### config.mk
export PLATFORM = ihp-sg13g2
export DESIGN_NAME = alu_seq_sliced
export DESIGN_NICKNAME = d
export VERILOG_FILES = /design/src/rtl/alu_seq_sliced.sv
export SDC_FILE = /design/constraint.sdc
export NUM_CORES = 1
export LEC_CHECK = 0
export ABC_AREA = 0
export BUFFER_PORTS_ARGS = -buffer_cell sg13g2_buf_4
export CAP_MARGIN = 10
export CORE_MARGIN = 22
export CORE_UTILIZATION = 51
export CTS_CLUSTER_SIZE = 5
export DETAILED_ROUTE_END_ITERATION = 10
export GPL_ROUTABILITY_DRIVEN = 0
export GPL_TIMING_DRIVEN = 0
export PLACE_DENSITY = 0.73
export SYNTH_ARGS = -nofsm -noshare
export SYNTH_HDL_FRONTEND = slang
export SYNTH_SLANG_ARGS = --single-unit
### constraint.sdc
create_clock -name clk -period 3.73 [get_ports clk]
set_input_delay 0.746 -clock clk [delete_from_list [all_inputs] [get_ports clk]]
set_output_delay 0.746 -clock clk [all_outputs]
set_load 0.005 [all_outputs]
### src/rtl/alu_seq_sliced.sv
// Multi-cycle ALU: processes a WIDTH-bit operation one SLICE-bit chunk per clock,
// LSB slice first, chaining the carry between slices; valid/ready on both sides.
module alu_seq_sliced #(
    parameter int WIDTH = 32,
    parameter int SLICE = 4
) (
    input  logic             clk,
    input  logic             rst,
    input  logic             in_valid,
    output logic             in_ready,
    input  logic [WIDTH-1:0] a,
    input  logic [WIDTH-1:0] b,
    input  logic [2:0]       s,
    input  logic             cin,
    output logic             out_valid,
    input  logic             out_ready,
    output logic [WIDTH-1:0] f,
    output logic             z,
    output logic             c,
    output logic             v,
    output logic             n
);
    localparam int N     = WIDTH / SLICE;
    localparam int CNT_W = (N > 1) ? $clog2(N) : 1;
    localparam int IDX_W = (WIDTH > 1) ? $clog2(WIDTH) : 1;
    localparam logic [CNT_W-1:0] LAST = CNT_W'(N - 1);

    typedef enum logic [1:0] {
        IDLE,
        BUSY,
        DONE
    } state_t;

    state_t state;
    state_t state_next;

    logic [WIDTH-1:0] a_reg;
    logic [WIDTH-1:0] b_reg;
    logic [WIDTH-1:0] acc;
    logic [2:0]       s_reg;
    logic             carry;
    logic [CNT_W-1:0] cnt;

    logic [IDX_W-1:0] base;
    logic [SLICE-1:0] a_sl;
    logic [SLICE-1:0] b_sl;
    logic [SLICE-1:0] x_sl;
    logic [SLICE-1:0] y_sl;
    logic [SLICE-1:0] r_sl;
    logic [SLICE:0]   sum_sl;
    logic             arith;
    logic             last;
    logic             msb_carry_in;
    logic [WIDTH-1:0] assembled;

    // One slice of the datapath; subtraction is addition of the inverted operand.
    always_comb begin
        base   = IDX_W'(32'(cnt) * SLICE);
        a_sl   = a_reg[base +: SLICE];
        b_sl   = b_reg[base +: SLICE];
        arith  = (s_reg == 3'b001) || (s_reg == 3'b010) || (s_reg == 3'b011);
        x_sl   = a_sl;
        y_sl   = b_sl;
        case (s_reg)
            3'b001: begin
                x_sl = b_sl;
                y_sl = ~a_sl;
            end
            3'b010: y_sl = ~b_sl;
            default: ;
        endcase
        sum_sl = {1'b0, x_sl} + {1'b0, y_sl} + {{SLICE{1'b0}}, carry};
        // Carry into the slice MSB recovered from the sum bit; on the last slice this is bit WIDTH-1.
        msb_carry_in = x_sl[SLICE-1] ^ y_sl[SLICE-1] ^ sum_sl[SLICE-1];
        case (s_reg)
            3'b000:  r_sl = '0;
            3'b100:  r_sl = a_sl ^ b_sl;
            3'b101:  r_sl = a_sl | b_sl;
            3'b110:  r_sl = a_sl & b_sl;
            3'b111:  r_sl = '1;
            default: r_sl = sum_sl[SLICE-1:0];
        endcase
        assembled = acc;
        assembled[base +: SLICE] = r_sl;
        last = (cnt == LAST);
    end

    always_ff @(posedge clk) begin
        if (rst) begin
            state <= IDLE;
        end else begin
            state <= state_next;
        end
    end

    always_comb begin
        state_next = state;
        in_ready   = 1'b0;
        out_valid  = 1'b0;
        case (state)
            IDLE: begin
                in_ready = 1'b1;
                if (in_valid) begin
                    state_next = BUSY;
                end
            end
            BUSY: begin
                if (last) begin
                    state_next = DONE;
                end
            end
            DONE: begin
                out_valid = 1'b1;
                if (out_ready) begin
                    state_next = IDLE;
                end
            end
            default: state_next = IDLE;
        endcase
    end

    // Visible result only updates on the final slice, so no partial value ever leaks out.
    always_ff @(posedge clk) begin
        if (rst) begin
            a_reg <= '0;
            b_reg <= '0;
            s_reg <= '0;
            acc   <= '0;
            carry <= 1'b0;
            cnt   <= '0;
            f     <= '0;
            z     <= 1'b0;
            c     <= 1'b0;
            v     <= 1'b0;
            n     <= 1'b0;
        end else begin
            case (state)
                IDLE: begin
                    if (in_valid) begin
                        a_reg <= a;
                        b_reg <= b;
                        s_reg <= s;
                        carry <= cin;
                        cnt   <= '0;
                    end
                end
                BUSY: begin
                    acc   <= assembled;
                    carry <= sum_sl[SLICE];
                    cnt   <= cnt + CNT_W'(1);
                    if (last) begin
                        f <= assembled;
                        z <= (assembled == '0);
                        n <= assembled[WIDTH-1];
                        c <= arith & sum_sl[SLICE];
                        v <= arith & (msb_carry_in ^ sum_sl[SLICE]);
                    end
                end
                default: ;
            endcase
        end
    end

endmodule

==> impl_metrics.ini, run 1 <==
[outcome]
status = complete, but fails checks
violations = fanout limit

[critical_path]
cp.required_ns = 3.98
end_kind = flop
slowest_delay_ns = 0.24
r2r-end = acc[23]$_SDFFE_PP0P_
cp.arrival_ns = 3.77
crit_type = flop to flop
startpoint_type = flop
r2r_start = cnt[0]$_SDFFE_PP0P_
cp_cell_sequence = buf_8 -> mux4_1 -> mux2_1 -> buf_4 -> buf_1 -> mux2_1 -> a221oi_1 -> nor3_1 -> buf_4 -> buf_1 -> a221oi_1 -> a21o_1 -> buf_8 -> a21oi_1 -> o21ai_1 -> buf_2 -> buf_1 -> nand3_1 -> nand3b_1 -> a221oi_1 -> buf_4 -> buf_2 -> a21o_1
crit_path_max_fanout = 8
slowest_stage = a221oi_1
reg2reg_depth = 23
reg2reg_slack_ns = 0.21

[clock_tree]
cts-hold-fix-buffers = 0
clock_latency_ns = 0.37
postCtsSetupRepairBufs = 0
cts_sinks = 140
cts_resized = 1
clockRootBuffer = buf_8
numCtsBuffers = 49
cts_max_path_buffers = 3
clk_pin_slew_worst_paths_ns = 0.03
cts_tree = built
cts.htree.levels = 5

[synth]
synth_seq_cells = 140
ys_warn_count = 1
synth_ff_type = dfrbpq_1
syn_area_mm2 = 0.0143
yosysUniqueCellTypes = 32
avgSynthCellArea_um2 = 14.9
syn_inst = 959
yosysSeqAreaShare_pct = 47.9

[placement]
dpl_worst_slack_ns = 0.0178
place_hpwl_um = 27600
io_buffers = 108

[cells_and_area]
fillers = 1395
fin_nets = 1394
utilization_pct = 68.2
syn_to_final_growth_pct = 32.3
insertedDiodeCount = 0
drive_gt1_share_pct = 13.1
layout_common_cells = nand2_1, a21oi_1, dfrbpq_1, tiehi, buf_1
layout_commonest_cell = nand2_1

[flow_run]
maxCapViolCount = 0

[power_and_ir_drop]
power_density_mw_per_mm2 = 227
p_leak_nw = 664
vdd_drop_max_v = 0.00973

[floorplan]
n_tap_cell = 0
num_rows = 44
coreArea_mm2 = 0.0278
die_y_um = 212
start_util_pct = 51.5
dieWidth_um = 212
die-area_mm2 = 0.0447
io_pins = 110

[min_path]
worstHoldPathCells = 2
min_to = a_reg[10]$_SDFFE_PP0P_
hold_path_class = flop to flop
hp-start = a_reg[10]$_SDFFE_PP0P_

[grt]
grt_max_degree = 17
antenna_found_initial = 0
grt-ovfl-total = 0
grt_pass1_vias = 7852
grt_pass1_wl_um = 54100
grt_usage_pct = 10.6

[sta]
clock.fmax_mhz = 284
finalHoldViolCount = 0
skew_ns = 0.00498
fin_ws_ns = 0.214
fin_setup_tns_ns = 0
grt_setup_unrepaired = false
min_period_ns = 3.52
min_period_over_period_pct = 94.3
worst_pin_slew_ns = 0.378
drv_fanout = 1
relSlewSlack_pct = 84.9
maxSlewViolCount = 0
setup_viol = 0

[detailed_routing]
first_pass_iters = 5
drt_wl_total_um = 35100
wl_per_cell_um = 26.4
vias_per_cell = 5.79
antenna_left = 0
drc_errors = 0
drtIter0Drc = 426
via_count = 7714
==> final cells by class <==
type                    instances  area [um^2]  share of cell area, %
multi-input cells             705         6570                   34.7
tie cells                     140         1020                   5.36
repair buffers                173         2050                   10.8
clock inverters                12         65.3                  0.345
plain buffers                  85          720                   3.80
inverters                      28          154                  0.814
flip-flops and latches        140         6860                   36.2
clock buffers                  49         1500                   7.94
==> cells in the mapped netlist (5+ instances only) <==
cell type / n / area [um^2]
nand2_1: 265 / 1920
a21oi_1: 153 / 1390
dfrbpq_1: 140 / 6860
buf_1: 72 / 523
nor2_1: 61 / 443
o21ai_1: 38 / 345
nor3_1: 37 / 336
inv_1: 27 / 147
a21o_1: 23 / 292
nand3_1: 21 / 191
mux2_1: 16 / 290
a221oi_1: 15 / 218
or2_1: 13 / 118
mux4_1: 12 / 457
nand2b_1: 9 / 81.6
a22oi_1: 6 / 65.1
nor4_1: 6 / 65.3
and2_1: 5 / 45.4
buf_2: 5 / 45.4
nand3b_1: 5 / 63.5
nand4_1: 5 / 54.4
==> worst max path at each step <==
stage                         from                   end  slack, ns  cells past startpoint
3_5_place_dp   cnt[0]$_SDFFE_PP0P_  acc[31]$_SDFFE_PP0P_       0.02                     25
5_1_grt        cnt[0]$_SDFFE_PP0P_  acc[31]$_SDFFE_PP0P_       0.02                     25
2_1_floorplan  cnt[0]$_SDFFE_PP0P_  acc[31]$_SDFFE_PP0P_       1.20                     19
4_1_cts        cnt[1]$_SDFFE_PP0P_  acc[31]$_SDFFE_PP0P_       0.12                     25
3_3_place_gp   cnt[1]$_SDFFE_PP0P_  acc[19]$_SDFFE_PP0P_       0.79                     20
6_report       cnt[0]$_SDFFE_PP0P_  acc[23]$_SDFFE_PP0P_       0.21                     23
==> where the power goes <==
part / internal (mW) / switching [mW]
Combinational: 0.151 / 0.208
Sequential: 2.09 / 0.0163
Clock: 1.28 / 0.561
Total: 3.52 / 0.785
==> stage by stage <==
step | instance area, um^2 | instances | power, mW | hold WS (ns)
3_3_place_gp | 16900 | 1206 | 2.44 | 0.286
2_1_floorplan | 15300 | 1098 | 2.33 | 0.273
4_1_cts | 18900 | 1332 | 4.31 | 0.300
3_5_place_dp | 17400 | 1271 | 2.47 | 0.291
6_report | 18900 | 1332 | 4.31 | 0.296
5_1_grt | 18900 | 1332 | 4.42 | 0.313
==> logic make-up (layout without fill, tap and decap cells) <==
kind of cell,after synthesis,after routing,share of synthesized area (%)
flops,140,140,47.9
simple gates,437,437,24.1
mux,28,28,5.22
xor+xnor,5,5,0.507
compound gates,235,235,16.1
buf+inv,113,347,6.11
other cells,1,140,0.0507
==> critical path: cells and delay by family (launching register included) <==
family                 cells  cell delay, ns
buffers and inverters     10            1.21
AOI/OAI and AO/OA          7            1.14
muxes                      3            0.54
and+or+nand+nor            3            0.31
DFF                        1            0.19
==> layer usage <==
layer	global-route usage [%]	vias to the layer above	routed length, um
Metal5	0	-	68
Metal4	0.399	7	1480
Metal3	17.7	249	16300
Metal2	25.3	3483	17200
Metal1	-	3975	-
No activity file was read; power rests on OpenSTA's default activity.
==> run 2, diff against run 1 <==
- MAX_ROUTING_LAYER: default -> Metal4
==> run 2 against run 1 <==
The run still ends with fanout limit unresolved. Maximum frequency increased by 0.78%. Sequential share of layout area unchanged. First-iteration DRC count increased by 8.0%. Combinational power about the same. Critical path type unchanged. Routed wire length about the same. Utilization unchanged.
==> impl_metrics.ini, run 2 (same netlist as run 1, synthesis figures left out) <==
[outcome]
status = complete, but fails checks
violations = fanout limit

[power_and_ir_drop]
power_density_mw_per_mm2 = 227
cellInternalPower_mw = 3.52
power_frac_seq_pct = 48.9
swShare_pct = 18.2
vdd_drop_max_v = 0.00969
p_leak_nw = 664
p_clk_share_pct = 42.7
comb_power_share_pct = 8.3
p_switching_mw = 0.784

[sta]
fin_hold_ws_ns = 0.297
maxSlewViolCount = 0
relSlewSlack_pct = 85.0
skew_ns = 0.00518
min_period_ns = 3.49
setup_viol = 0
drv_fanout = 1
fin_setup_tns_ns = 0
worst_pin_slew_ns = 0.375
finalHoldViolCount = 0
clock.fmax_mhz = 287
grt_setup_unrepaired = false
min_period_over_period_pct = 93.5

[floorplan]
die-area_mm2 = 0.0447
io_pins = 110
die_y_um = 212
dieWidth_um = 212
n_tap_cell = 0
num_rows = 44
start_util_pct = 51.5
coreArea_mm2 = 0.0278

[cells_and_area]
syn_to_final_growth_pct = 32.3
fillers = 1395
fin_nets = 1394
layout_commonest_cell = nand2_1
utilization_pct = 68.2
layout_common_cells = nand2_1, a21oi_1, dfrbpq_1, tiehi, buf_1
drive_gt1_share_pct = 13.1
fin_area_mm2 = 0.0189
insertedDiodeCount = 0

[placement]
io_buffers = 108
dpl_cell_area_mm2 = 0.0174
place_hpwl_um = 27600

[clock_tree]
cts_tree = built
numCtsBuffers = 49
cts_max_path_buffers = 3
clock_latency_ns = 0.37
cts_sinks = 140
postCtsSetupRepairBufs = 0
cts-hold-fix-buffers = 0
cts_resized = 1
clockRootBuffer = buf_8
cts.htree.levels = 5
clk_pin_slew_worst_paths_ns = 0.02

[grt]
grt_pass1_wl_um = 54200
grt_usage_pct = 14.8
grt_pass1_vias = 7902
grt_max_degree = 17
antenna_found_initial = 0
grt-ovfl-total = 0

[critical_path]
crit_type = flop to flop
cp.arrival_ns = 3.74
end_kind = flop
startpoint_type = flop
crit_path_max_fanout = 8
cp.required_ns = 3.98

[detailed_routing]
antenna_left = 0
wl_per_cell_um = 26.4
vias_per_cell = 5.79
drt_wl_total_um = 35100
drc_errors = 0
via_count = 7709
drtIter0Drc = 460
first_pass_iters = 5

[min_path]
hold_path_class = flop to flop

[flow_run]
maxCapViolCount = 0
==> run 2: cell counts in the layout (fill, tap and decap cells not counted) <==
No cell type changed its count.
==> run 2: cell type report <==
type	count	area, um^2	area share [%]
repair buffers	173	2050	10.8
plain buffers	85	720	3.80
flip-flops and latches	140	6860	36.2
inverters	28	154	0.814
clock buffers	49	1500	7.94
clock inverters	12	65.3	0.345
tie cells	140	1020	5.36
multi-input cells	705	6570	34.7
==> run 2: critical path, stage by stage, from the launching register on <==
cell and delay (ns):
dfrbpq_1 0.19, buf_8 0.09, buf_8 0.07, buf_4 0.14, mux4_1 0.27, mux2_1 0.17, buf_8 0.11, inv_1 0.05
a221oi_1 0.13, nor3_1 0.14, buf_4 0.13, buf_1 0.16, a221oi_1 0.15, a21o_1 0.16, buf_8 0.09, a221oi_1 0.14
a221oi_1 0.07, buf_2 0.14, buf_2 0.09, buf_1 0.14, nand3_1 0.07, nand4_1 0.14, a221oi_1 0.13, buf_4 0.14
buf_2 0.14, a21o_1 0.13
==> run 2: metrics by stage <==
step / worst slack, ns / total power [mW] / cells
floorplan: 1.20 / 2.33 / 1098
global placement: 0.792 / 2.44 / 1206
detailed placement: 0.0178 / 2.47 / 1271
CTS: 0.124 / 4.31 / 1332
global route: 0.0153 / 4.42 / 1332
finish: 0.241 / 4.30 / 1332
==> run 2: power by group through the flow <==
stage          Sequential [mW]  Combinational [mW]  Clock [mW]
2_1_floorplan             2.11               0.218           0
3_3_place_gp              2.12               0.323           0
3_5_place_dp              2.12               0.348           0
4_1_cts                   2.11               0.351        1.85
5_1_grt                   2.11               0.390        1.92
6_report                  2.11               0.359        1.84
==> run 2: worst paths after layout <==
kind	from	to	slack (ns)	cells after the start
setup / recovery	cnt[0]$_SDFFE_PP0P_	acc[23]$_SDFFE_PP0P_	0.24	25
hold / removal	f[11]$_SDFFE_PP0P_	f[11]$_SDFFE_PP0P_	0.30	2
setup reg to reg	cnt[0]$_SDFFE_PP0P_	acc[23]$_SDFFE_PP0P_	0.24	25
hold reg to reg	f[11]$_SDFFE_PP0P_	f[11]$_SDFFE_PP0P_	0.30	2
==> run 2: per-layer routing <==
layer / up-vias / part of all wire (%) / wire [um] / GRT usage [%]
Metal1: 3967 / - / - / -
Metal2: 3477 / 49 / 17100 / 25.5
Metal3: 265 / 47 / 16400 / 17.6
Metal4: 0 / 4.7 / 1650 / 0.339
Metal5: - / 0 / 0 / -
==> run 3, diff against run 2 <==
- CTS_BUF_LIST: default -> sg13g2_buf_16
==> run 3 against run 2 <==
The run still ends with fanout limit unresolved. Routed wire length rose by 0.18%. Critical path depth unchanged. Clock power grew 40%. Clock skew grew 0.0016 ns. Global-route usage is essentially flat. Critical path type unchanged. Critical endpoint unchanged. Largest cell class unchanged.
==> impl_metrics.ini, run 3 (same netlist as run 1, synthesis figures left out) <==
[critical_path]
endpoint = acc[23]$_SDFFE_PP0P_
cp.arrival_ns = 3.66
r2r-end = acc[23]$_SDFFE_PP0P_
crit_top_cell = a221oi_1
reg2reg_depth = 25
cp_num_buf_inv = 13
slowest_stage = mux4_1
slowest_delay_ns = 0.27
cp.depth = 25
cp_top_family = buffers and inverters
cp.required_ns = 3.90
reg2reg_slack_ns = 0.23
crit_type = flop to flop
startpoint_type = flop
r2r_start = cnt[0]$_SDFFE_PP0P_
crit_path_max_fanout = 8
end_kind = flop
cp-startpoint = cnt[0]$_SDFFE_PP0P_

[flow_run]
maxCapViolCount = 0

[detailed_routing]
wl_per_cell_um = 26.4
drt_wl_total_um = 35200
via_count = 7708
first_pass_iters = 4
drtIter0Drc = 428
antenna_left = 0
vias_per_cell = 5.79
drc_errors = 0

[cells_and_area]
fillers = 1321
syn_to_final_growth_pct = 37.4
fin_cells = 1332
fin_nets = 1394
fin_area_mm2 = 0.0197
drive_gt1_share_pct = 13.1
insertedDiodeCount = 0
layout_common_cells = nand2_1, a21oi_1, dfrbpq_1, tiehi, buf_1
layout_commonest_cell = nand2_1

[floorplan]
start_util_pct = 51.5
io_pins = 110
coreArea_mm2 = 0.0278
die-area_mm2 = 0.0447
num_rows = 44
die_y_um = 212
n_tap_cell = 0
dieWidth_um = 212

[placement]
placed_cells = 1271
place_hpwl_um = 27600
dpl_cell_area_mm2 = 0.0174
io_buffers = 108

[min_path]
hold_path_class = flop to flop
worstHoldPathCells = 2

[grt]
grt-ovfl-total = 0
grtUsagemetal4_pct = 0.389
grt_pass1_vias = 7886
metal3_usage_pct = 17.9
antenna_found_initial = 0
grt_pass1_wl_um = 54300
globalRoutemetal2Util_pct = 25.0
grt_max_degree = 17
grt_usage_pct = 14.7
top_usage_layer = Metal2

[power_and_ir_drop]
power_density_mw_per_mm2 = 257
vdd_drop_max_v = 0.0176
p_total_mw = 5.04
p_leak_nw = 643

[clock_tree]
cts_tree = built
numCtsBuffers = 49
clock_latency_ns = 0.29
cts_sinks = 140
clockRootBuffer = buf_16
cts.htree.levels = 5
clk_pin_slew_worst_paths_ns = 0.02
cts_max_path_buffers = 3

[outcome]
violations = fanout limit
status = complete, but fails checks

[sta]
worst_pin_slew_ns = 0.378
min_period_ns = 3.50
min_period_over_period_pct = 93.7
relSlewSlack_pct = 84.9
clock.fmax_mhz = 286
fin_setup_tns_ns = 0
setup_viol = 0
grt_setup_unrepaired = false
skew_ns = 0.00676
drv_fanout = 1
maxSlewViolCount = 0
finalHoldViolCount = 0
[run 3: area by class of cell]
cell class	instances	area, um^2	share of cell area (%)
Buffer	85	720	3.66
Clock buffer	49	2220	11.3
Clock inverter	12	65.3	0.332
Inverter	28	154	0.784
Multi-Input combinational cell	705	6570	33.4
Sequential cell	140	6860	34.9
Tie cell	140	1020	5.17
Timing Repair Buffer	173	2050	10.4
[run 3: per-stage QoR]
stage          hold WS [ns]  setup slack [ns]  utilization (%)
3_5_place_dp          0.291            0.0178             62.5
4_1_cts               0.297             0.123             70.7
6_report              0.296             0.234             70.8
5_1_grt               0.311            0.0184             70.8
3_3_place_gp          0.286             0.792             60.8
2_1_floorplan         0.273              1.20                -
[run 3: worst min-delay path: stages (launching register included)]
cell and delay (ns):
dfrbpq_1 0.17, nand2_1 0.04, a21oi_1 0.05
[run 3: power breakdown]
group / total, mW / switching [mW] / internal [mW]
Combinational: 0.359 / 0.207 / 0.151
Sequential: 2.11 / 0.0164 / 2.09
Clock: 2.58 / 0.668 / 1.91
[run 3: per-layer routing]
layer / vias to the layer above / wire [um]
Metal2: 3501 / 17400
Metal3: 241 / 16400
Metal1: 3966 / -
Metal4: 0 / 1450
Metal5: - / 0
[run 3: timing repair]
action | 4_1_cts | 5_1_grt
endpoints found under the hold margin | 0 | 0
setup buffers | 0 | 0
hold buffers | 0 | 0
endpoints found under the setup margin | 1 | 8
gates resized for setup | 1 | 3
[run 3: how the worst min path moves through the flow]
stage	slack, ns	end	from
after floorplan	0.27	f[17]$_SDFFE_PP0P_	acc[17]$_SDFFE_PP0P_
after global placement	0.29	b_reg[6]$_SDFFE_PP0P_	b_reg[6]$_SDFFE_PP0P_
after detailed placement	0.29	b_reg[23]$_SDFFE_PP0P_	b_reg[23]$_SDFFE_PP0P_
after CTS	0.30	b_reg[23]$_SDFFE_PP0P_	b_reg[23]$_SDFFE_PP0P_
after global routing	0.31	c$_SDFFE_PP0P_	c$_SDFFE_PP0P_
final	0.30	f[21]$_SDFFE_PP0P_	f[21]$_SDFFE_PP0P_
